File: src/rtl/spi_cmd_regfile.sv
// spi_cmd_regfile: command interpreter and configuration register bank fed by
// the SPI deserializer. A command byte (bit 7 = write, bits 6:0 = start
// address) opens a burst of auto-incrementing writes or reads that lasts until
// frame_end. Read results go to the parallel-to-serial return path.
module spi_cmd_regfile #(
  parameter int NUM_REGS = 16,
  parameter int ADDR_W   = 7
) (
  input  logic                  iclk,
  input  logic                  rst,
  input  logic [7:0]            byte_in,
  input  logic                  byte_valid,
  input  logic                  frame_end,
  input  logic                  err_clr,
  output logic [NUM_REGS*8-1:0] regs_out,
  output logic                  wr_strobe,
  output logic [ADDR_W-1:0]     wr_addr,
  output logic [7:0]            rd_data,
  output logic                  rd_valid,
  output logic                  busy,
  output logic                  err
);

  typedef enum logic [1:0] {IDLE, WRITE, READ} state_t;

  state_t                state;
  state_t                next_state;
  logic [ADDR_W-1:0]     ptr;
  logic [ADDR_W-1:0]     cmd_addr;
  logic [ADDR_W-1:0]     acc_addr;
  logic                  acc_hit;
  logic [7:0]            acc_rdata;
  logic [NUM_REGS*8-1:0] regs_q;

  assign cmd_addr = ADDR_W'(byte_in[6:0]);
  assign regs_out = regs_q;

  // Decode the address the current byte targets, its lookup, and the next state.
  always_comb begin
    // NOTE: every combinational output gets a default first so no path
    // leaves it unassigned, which would infer a latch.
    next_state = state;
    acc_addr   = ptr;
    acc_hit    = 1'b0;
    acc_rdata  = 8'h00;
    if (byte_valid) begin
      case (state)
        IDLE: begin
          acc_addr   = cmd_addr;
          next_state = byte_in[7] ? WRITE : READ;
        end
        WRITE:   acc_addr = ptr;
        READ:    acc_addr = ptr + ADDR_W'(1);
        default: acc_addr = ptr;
      endcase
    end
    // A byte arriving with frame_end is still processed above; the frame closes after it.
    if (frame_end) next_state = IDLE;
    // Out-of-range addresses match no register and leave acc_hit low.
    for (int k = 0; k < NUM_REGS; k++) begin
      if (acc_addr == ADDR_W'(k)) begin
        acc_hit   = 1'b1;
        acc_rdata = regs_q[k*8 +: 8];
      end
    end
  end

  // FSM, address pointer, register bank and registered pulse/status outputs.
  always_ff @(posedge iclk) begin
    if (rst) begin
      // NOTE: the bank is reset in full because these registers drive analog
      // and digital controls that must come up in a known state.
      state     <= IDLE;
      ptr       <= '0;
      regs_q    <= '0;
      wr_strobe <= 1'b0;
      wr_addr   <= '0;
      rd_data   <= 8'h00;
      rd_valid  <= 1'b0;
      busy      <= 1'b0;
      err       <= 1'b0;
    end else begin
      // NOTE: non-blocking assignments throughout, so later lines (err set
      // after err_clr) override earlier ones within the same edge.
      state     <= next_state;
      busy      <= (next_state != IDLE);
      wr_strobe <= 1'b0;
      rd_valid  <= 1'b0;
      if (err_clr) err <= 1'b0;
      if (byte_valid) begin
        case (state)
          IDLE: begin
            ptr <= cmd_addr;
            if (!byte_in[7]) begin
              rd_valid <= 1'b1;
              rd_data  <= acc_rdata;
              if (!acc_hit) err <= 1'b1;
            end
          end
          WRITE: begin
            if (acc_hit) begin
              for (int k = 0; k < NUM_REGS; k++) begin
                if (ptr == ADDR_W'(k)) regs_q[k*8 +: 8] <= byte_in;
              end
              wr_strobe <= 1'b1;
              wr_addr   <= ptr;
            end else begin
              err <= 1'b1;
            end
            ptr <= ptr + ADDR_W'(1);
          end
          READ: begin
            ptr      <= acc_addr;
            rd_valid <= 1'b1;
            rd_data  <= acc_rdata;
            if (!acc_hit) err <= 1'b1;
          end
          default: ;
        endcase
      end
    end
  end

endmodule

File: config.mk
export PLATFORM = ihp-sg13g2
export DESIGN_NAME = spi_cmd_regfile
export DESIGN_NICKNAME = d
export VERILOG_FILES = /design/src/rtl/spi_cmd_regfile.sv
export SDC_FILE = /design/constraint.sdc
export NUM_CORES = 1
export LEC_CHECK = 0
export ABC_AREA = 0
export BUFFER_PORTS_ARGS = -buffer_cell sg13g2_buf_1
export CAP_MARGIN = 20
export CORE_UTILIZATION = 55
export CTS_CLUSTER_DIAMETER = 150
export CTS_CLUSTER_SIZE = 7
export DETAILED_ROUTE_END_ITERATION = 7
export PLACE_DENSITY = 0.87
export SLEW_MARGIN = 40
export SYNTH_ARGS = -nofsm -noshare
export SYNTH_HDL_FRONTEND = slang
export SYNTH_SLANG_ARGS = --single-unit
File: constraint.sdc
create_clock -name iclk -period 2.2 [get_ports iclk]
set_clock_uncertainty 0.2 [all_clocks]
set_input_delay 0.22 -clock iclk [delete_from_list [all_inputs] [get_ports iclk]]
set_output_delay 0.22 -clock iclk [all_outputs]
set_load 0.05 [all_outputs]
## Word-level counts from Yosys, hierarchy flattened

Cells that the tools add are included.

- Register bits: 156
- Latch bits: 0
- Bits in writable memories: 0
- Memory bits (read-only): 0
- Input port bits: 13
- Output and inout bits: 147
- Logic and storage cells: 137
- Memories kept: 0

- Add/subtract/negate cells: 1
- Multipliers: 0
- Div/mod/pow operators: 0
- $lt $le $gt $ge: 0
- Equality and inequality tests: 33
- Shifts and indexed selects: 0
- Multiplexer cells: 49
- Bitwise operators: 2
- Reductions and logical operators: 28

Operators with widths:

| kind | number |
|---|---|
| 8-bit two-way mux | 17 |
| 7-bit by 4-bit == test with 1-bit output, second input constant | 16 |
| 4-bit AND reduction | 16 |
| 7-bit by 3-bit == test with 1-bit output, second input constant | 8 |
| 7-bit by 2-bit == test with 1-bit output, second input constant | 4 |
| 1-bit two-way mux | 22 |
| 7-bit one-hot mux with 3 select lines | 1 |
| 8-bit one-hot mux with 2 select lines | 1 |
| 7-bit by 1-bit == test with 1-bit output, second input constant | 2 |
| 7-bit logical NOT | 2 |
| 7-bit one-hot mux with 2 select lines | 1 |
| 2-bit two-way mux | 4 |
| 7-bit by 1-bit adder with 7-bit output, second input constant | 1 |
| 7-bit two-way mux | 1 |
| 3-bit AND reduction | 2 |
| 1-bit one-hot mux with 2 select lines | 2 |
| 2-bit nonzero test | 2 |
| 2-bit OR reduction | 2 |
| 3-bit nonzero test | 1 |
| 3-bit OR reduction | 1 |
| 2-bit by 1-bit == test with 1-bit output, second input constant | 1 |
| 2-bit == test, second input constant | 1 |
| 2-bit logical NOT | 1 |
| 2-bit inequality test, second input constant | 1 |
| other kinds (2) | 3 |

## Depth between registers and ports, before layout

Gate-level depths: netlist of the first run.

- Word-level depth: 24
- Gate-level depth with buffers: 14
- Mapped depth without buffers: 8

## Worst setup path before layout of the first run

Ideal clock, no wire load.

- Path type: register to register
- Start point: register ptr[3]
- End point: register regs_q[14], in the netlist regs_out[14]
- Library setup time: 0.126 ns
- Arrival: 1.628 ns
- Required time: 1.874 ns
- Path slack: 0.245 ns
- Cell stages (with the launch flop): 14
- Path buffers: 5
- Clock period less this slack: 1.955 ns
- Path through: dfrbpq_1 > buf_8 > and4_1 > buf_8 > nand4_1 > a21o_1 > a221oi_1 > buf_2 > nand3_1 > buf_4 > buf_8 > nor4_2 > nand2_1 > a21oi_1

- Cells in the longest elaborated chain, start to end: 21
- Elaborated cells between the ends (all ways): 37
- Classes of those cells: add/sub (1); eq/ne (16); mux (18); reduce/logical (2)

RTL lines:

| element | line | text |
|---|---|---|
| from (decl) | 28 | `logic [ADDR_W-1:0] ptr;` |
| from (signal assigned) | 93 | `ptr <= cmd_addr;` |
| from (signal assigned) | 110 | `ptr <= ptr + ADDR_W'(1);` |
| from (signal assigned) | 113 | `ptr <= acc_addr;` |
| 7-bit by 1-bit adder with 7-bit output | 53 | `READ: acc_addr = ptr + ADDR_W'(1);` |
| 7-bit one-hot mux with 2 select lines | 47 | `case (state)` |
| 7-bit two-way mux | 46 | `if (byte_valid) begin` |
| 7-bit logical NOT | 61 | `if (acc_addr == ADDR_W'(k)) begin` |
| 1-bit two-way mux (16 in series) | 61 |  |
| 4-bit AND reduction (no source line) * | -- |  |
| to (signal, indexed assignment) | 103 | `if (ptr == ADDR_W'(k)) regs_q[k*8 +: 8] <= byte_in;` |
| to (decl) | 33 | `logic [NUM_REGS*8-1:0] regs_q;` |

Mark *: on every way between the ends. The rest lies on a longest branch, timed or not.
A chain may end at the register's enable or synchronous reset.

## Worst setup path after layout of the first run

- Start point: input byte_valid
- End point: register regs_q[24], in the netlist regs_out[24]

- Cells in the longest elaborated chain, start to end: 19
- Elaborated cells between the ends (all ways): 34
- Classes of those cells: eq/ne (15); mux (17); reduce/logical (2)

RTL lines:

| element | line | text |
|---|---|---|
| from (decl) | 12 | `input logic byte_valid,` |
| 7-bit two-way mux | 46 |  |
| 7-bit logical NOT | 61 |  |
| 1-bit two-way mux (16 in series) | 61 |  |
| 4-bit AND reduction (no source line) * | -- |  |

Marks and branches as above.

==> qor.yml, run 1 <==
die:
  core-area_sq_mm: 0.0268
  pin_count: 160
  initial_utilization_pct: 56.3
  num_rows: 43
  die_h_um: 201
  die_area_sq_mm: 0.0403
  die_w_um: 201
  tap_cells: 0
min_path:
  min_path_type: "input pin to flop"
  hold-path-cell-count: 4
  hold_start: "byte_in[4]"
  hold_end: "regs_out[124]"
worst_setup_path:
  cp_top_family: "buffers and inverters"
  crit_chain: "dlygate4sd3_1 -> buf_1 -> nand3b_1 -> a21oi_1 -> o21ai_1 -> a221oi_1 -> nand3_1 -> buf_4 -> buf_2 -> nor4_2 -> buf_8 -> nand2_1 -> a21oi_1"
  crit_path_frequent_cell: "a21oi_1"
  slowest_stage: "dlygate4sd3_1"
  ff2ff_path_depth: 12
  r2r_start: "ptr[0]"
  cp-start-kind: "input pin"
  worst_setup_path_end_kind: "flop"
  critPathArrivalTime_ns: 2.23
  cp_data_required_time_ns: 2.24
  r2r_slack_ns: 0.04
  crit_path_max_incr_delay_ns: 0.34
  critPathMaxFanout: 8
  worstSetupPathType: "input pin to flop"
  worstSetupStartpoint: "byte_valid"
  timing.rr.end: "regs_out[24]"
  path_buf_inv: 5
logic_synthesis:
  synth.top_cell.area_share_pct: 50.6
  syn_area_per_cell_sq_um: 15.2
  ys_types: 30
  synth_area_sq_mm: 0.0151
  ys_warn_count: 1
  ys_seq_area_share_pct: 50.6
  synth.top_cells.by_area: "dfrbpq_1 (51%), nand2_1 (14%), a21oi_1 (10%), buf_1 (3.6%), a22oi_1 (2.4%)"
  synth_most_common_cell: "nand2_1"
  ys_top_cells_by_count: "nand2_1 (295), a21oi_1 (172), dfrbpq_1 (156)"
  ys_ff_latch: 156
  ys.flop_type: "dfrbpq_1"
  yosys.area.top_type: "dfrbpq_1"
  syn_inst: 996
power_and_ir_drop:
  p_leak_nw: 567
  p_seq_share_pct: 51.6
  power.share.combinational_pct: 6.4
  ir_drop_v: 0.00819
  power.share.switching_pct: 18.0
  p_sw_mw: 1.35
  power_mw: 7.52
  p_per_area_mw_per_mm2: 381
  pwr-share-clk_pct: 42.0
  p_int_mw: 6.16
finish:
  drive_above_1_share_pct: 8.07
  final_util_pct: 73.6
  fin_nets: 1449
  area_growth_pct: 30.6
  antenna_cells: 0
  final_cell_area_sq_mm: 0.0197
drt:
  route.detailed.drc: 0
  drt_iter0_markers: 825
  final_antenna_net_count: 0
  drt_pre_antenna_iters: 5
  vias_per_cell: 6.45
  wl_per_cell_um: 31.9
  routed_wl_mm: 45.8
  vias: 9270
cts:
  htreeDepth: 5
  cts_tree: "built"
  clock_path_buffers: 3
  clk_pin_slew_ns: 0.03
  cts.sinks: 156
  cts_root_buffer: "buf_8"
  clk_latency_ns: 0.37
  cts_buffers: 49
sta:
  drv_fanout: 1
  worst_slack_ns: 0.0112
  fmax_ghz: 0.457
  hold_viol_final: 0
  period_needed_ns: 2.19
  finalCritPeriodShare_pct: 99.5
  relSlewSlack_pct: 80.3
  fin_setup_tns_ns: 0
  setup_viol: 0
  drv_slew: 0
  worst_pin_slew_ns: 0.495
global_route:
  overflow: 0
  grt_max_degree: 17
  antenna_found_initial: 0
  grt_pass1_vias: 8717
  grt_usage_pct: 14.9
  grt_pass1_wl_mm: 66.3
placed_design:
  pre_cts_slack_ns: 0.0407
  placed_area_sq_mm: 0.0180
  io_buffers: 159
  place_hpwl_mm: 34.7
  gp_congestion: 0.597
job:
  drv_cap: 0
run_status:
  status: "finished, violations left"
  violations: "fanout limit"
## timing repair
action / in CTS / in global routing
endpoints found under the hold margin: 18 / 2
hold buffers: 9 / 1
gates resized for setup: 0 / 9
setup endpoints to repair: 0 / 87
setup buffers: 0 / 8
## per-layer routing
metal	part of all wire, %	global-route usage, %	up-vias	routed length, um
Metal1	-	-	4257	-
Metal2	44	35.2	4281	20000
Metal3	45	24.1	700	20700
Metal4	11	1.37	32	4860
Metal5	0.58	0	-	267
## layout by cell type, fill, tap and decap left out, types with 17 or more instances in the layout
cell type / synthesis / layout
a21oi_1: 172 / 171
a221oi_1: 17 / 17
a22oi_1: 34 / 34
buf_1: 74 / 277
buf_2: 18 / 30
buf_8: 4 / 46
dfrbpq_1: 156 / 156
inv_1: 16 / 20
nand2_1: 295 / 295
nand3_1: 34 / 34
nor2_1: 29 / 28
o21ai_1: 38 / 38
tiehi: 1 / 156
## state kept, by name, summed over array words and instances, names as in the netlist
| signal | count |
|---|---|
| wr_strobe | 1 |
| rd_data | 8 |
| state | 2 |
| wr_addr | 7 |
| regs_out | 128 |
| rd_valid | 1 |
| busy | 1 |
| ptr | 7 |
| err | 1 |
## cell type report
type / count / area, sq um
sequential: 156 / 7640
clock inverter: 4 / 21.8
timing repair buffer: 333 / 2800
clock buffer: 49 / 1500
multi-input combinational: 724 / 6560
tie: 156 / 1130
inverter: 16 / 87.1
fill: 1193 / 7100
## worst max-delay path by stage
stage                              end  slack, ns  cells after the start
after CTS                   rd_data[6]       0.03                     11
after global placement      rd_data[6]       0.11                     10
after global routing      regs_out[57]      -0.07                     12
final                     regs_out[24]       0.01                     13
after floorplan           regs_out[14]       0.25                     13
after detailed placement    rd_data[6]       0.04                     11
## metrics by stage
stage                     instances  hold slack (ns)
after global placement         1367           0.0617
after global routing           1438          0.00222
after CTS                      1429           0.0132
final                          1438           0.0417
after floorplan                1151           0.0855
after detailed placement       1367           0.0676
## power by group through the flow
| stage | Clock, mW | Sequential, mW | Combinational (mW) |
|---|---|---|---|
| global placement | 0 | 3.91 | 0.423 |
| global route | 3.28 | 3.88 | 0.511 |
| CTS | 3.15 | 3.88 | 0.445 |
| floorplan | 0 | 3.93 | 0.275 |
| finish | 3.16 | 3.88 | 0.479 |
| detailed placement | 0 | 3.92 | 0.430 |
## worst reg2reg max path: stages, from the launching register on
cell and delay, ns:
dfrbpq_1 0.18, and4_2 0.25, buf_1 0.13, xnor2_1 0.12, a21oi_1 0.09, a221oi_1 0.17, nand3_1 0.16, buf_4 0.14
buf_2 0.15, nor4_2 0.16, buf_8 0.14, nand2_1 0.06, a21oi_1 0.09
## logic make-up (layout without fill, tap and decap cells)
kind of cell / after synthesis / count (layout) / share of synthesized area [%]
AO/OA/AOI/OAI: 272 / 272 / 17.6
XOR/XNOR: 4 / 4 / 0.384
buffers and inverters: 115 / 402 / 6.12
flip-flops: 156 / 156 / 50.6
multiplexers: 15 / 15 / 1.80
other: 1 / 156 / 0.0480
AND/OR/NAND/NOR: 433 / 433 / 23.5
No activity file was read; power rests on OpenSTA's default activity.
==> run 2: changes to the inputs <==
Settings changed: ABC_AREA 0 to 1.
==> run 2 against run 1 <==
Effect of this change:
- the run ends with fanout limit, setup timing unresolved
- hold slack got worse by 0.027 ns
- via count increased by 8.7%
- critical path depth up 6
- highest routed layer unchanged
==> qor.yml, run 2 <==
run_status:
  status: "finished, violations left"
  violations: "fanout limit, setup timing"
die:
  core-area_sq_mm: 0.0271
  pin_count: 160
  die_h_um: 202
  tap_cells: 0
  num_rows: 43
  die_w_um: 202
  die_area_sq_mm: 0.0408
  initial_utilization_pct: 56.7
drt:
  wl_per_cell_um: 30.5
  route.detailed.drc: 0
  drt_pre_antenna_iters: 5
  vias: 10100
  vias_per_cell: 6.44
  final_antenna_net_count: 0
  drt_iter0_markers: 1106
  routed_wl_mm: 47.8
sta:
  fmax_ghz: 0.427
  worst_slack_ns: -0.143
  period_needed_ns: 2.34
  whs_ns: 0.0144
  worst_pin_slew_ns: 0.356
  drv_slew: 0
  rsz0062_at_grt: "true"
  setup_viol: 77
  drv_fanout: 1
  hold_viol_final: 0
  relSlewSlack_pct: 85.8
  finalCritPeriodShare_pct: 107
cts:
  clock_path_buffers: 3
  cts.sinks: 156
  htreeDepth: 5
  clk_latency_ns: 0.38
  clk_pin_slew_ns: 0.03
  cts_tree: "built"
  cts_buffers: 49
  cts_root_buffer: "buf_8"
power_and_ir_drop:
  p_per_area_mw_per_mm2: 364
  power_mw: 7.56
  ir_drop_v: 0.0131
  p_leak_nw: 566
worst_setup_path:
  critPathArrivalTime_ns: 2.40
  worst_setup_path_end_kind: "flop"
  critPathMaxFanout: 8
  worstSetupPathType: "flop to flop"
  cp-start-kind: "flop"
  cp_data_required_time_ns: 2.26
  ff2ff_path_depth: 19
placed_design:
  place_hpwl_mm: 34.1
  io_buffers: 159
  pre_cts_slack_ns: -0.0957
  gp_congestion: 0.610
  place_inst: 1458
finish:
  final_common_cell: "buf_1"
  drive_above_1_share_pct: 11.6
  final_util_pct: 76.6
  fin_nets: 1576
  largest_reg_flops: 128
  area_growth_pct: 35.1
  stdcell_count: 1565
  antenna_cells: 0
  final_cell_mix: "buf_1 (295), inv_1 (161), tiehi (156)"
logic_synthesis:
  synth_most_common_cell: "inv_1"
  synthSimpleGateAreaFrac_pct: 21.0
  ys_warn_count: 1
  ys_seq_area_share_pct: 49.8
  synthXorXnorAreaFrac_pct: 0.189
  synth.top_cell.area_share_pct: 49.8
  ys_top_cells_by_count: "inv_1 (158), dfrbpq_1 (156), nand2_1 (145)"
  synth_comb_area_leader: "simple AND/OR/NAND/NOR gates"
  synth_area_sq_mm: 0.0154
  yosys.area.top_type: "dfrbpq_1"
  syn_area_per_cell_sq_um: 14.3
  syn_inst: 1073
  synth-compound-area-share_pct: 18.0
  synth_mux_area_share_pct: 0
  synth.top_cells.by_area: "dfrbpq_1 (50%), a21oi_1 (8.5%), o21ai_1 (8.2%), nand2_1 (6.9%), inv_1 (5.6%)"
  ys_ff_latch: 156
  ys_types: 29
  ys.flop_type: "dfrbpq_1"
global_route:
  grt_max_degree: 17
  grt_pass1_wl_mm: 67.0
  overflow: 0
  grt_usage_pct: 14.5
  antenna_found_initial: 0
  grt_pass1_vias: 9091
job:
  drv_cap: 0
min_path:
  min_path_type: "input pin to flop"
  hold-path-cell-count: 4
[run 2: through the flow]
step | area [sq um] | setup TNS [ns]
after floorplan | 16500 | 0
after global placement | 18100 | -0.161
after detailed placement | 18100 | -0.587
after CTS | 20000 | -0.00610
after global routing | 20700 | -14.56
final | 20700 | -2.79
[run 2: final timing paths]
path	from	end	slack (ns)
min reg2reg	wr_addr[6]	wr_addr[6]	0.09
max	ptr[1]	rd_data[5]	-0.14
min	byte_in[4]	regs_out[84]	0.01
max reg2reg	ptr[1]	rd_data[5]	-0.14
[run 2: cells by family (layout without fill, tap and decap cells)]
group           Yosys count  count (layout)
xor+xnor                  2               2
buf+inv                 249             586
simple gates            367             367
flops                   156             156
compound gates          298             298
other cells               1             156
[run 2: repair_timing]
| action | in CTS | in global routing |
|---|---|---|
| hold endpoints to repair | 14 | 0 |
| resized for setup | 16 | 112 |
| endpoints found under the setup margin | 38 | 140 |
| setup buffers | 21 | 28 |
| pin swaps | 5 | 16 |
| hold buffers | 10 | 0 |
[run 2: critical path: stages, from the launching register on]
cell and delay, ns:
dfrbpq_2 0.20, nand2_2 0.07, nor3_2 0.14, nand3_1 0.16, nand3_1 0.09, nand2_2 0.06
nand2_2 0.04, nand3_1 0.12, buf_2 0.12, buf_2 0.08, nor3_2 0.17, buf_2 0.15
buf_8 0.09, buf_4 0.11, nand4_1 0.17, nand2_2 0.09, nor2_1 0.05, nand3_1 0.04
nor2b_1 0.03, nor2b_1 0.04
[run 2: report_power, final]
part           switching, mW  internal, mW
combinational          0.360         0.155
clock                  0.989          2.16
sequential            0.0170          3.88
total                   1.37          6.19
[run 2: area by class of cell]
cell class                      instances  area (sq um)
Clock buffer                           49          1500
Clock inverter                          4          21.8
Fill cell                            1030          6330
Inverter                              160           884
Multi-Input combinational cell        667          6150
Sequential cell                       156          7650
Tie cell                              156          1130
Timing Repair Buffer                  373          3410
[run 2: per-layer routing]
metal | GRT usage, % | share of wire, % | vias up | wire (um)
Metal5 | 0 | 0.84 | - | 403
Metal4 | 1.90 | 14 | 45 | 6790
Metal3 | 21.6 | 41 | 953 | 19500
Metal1 | - | - | 4506 | -
Metal2 | 36.5 | 44 | 4568 | 21100
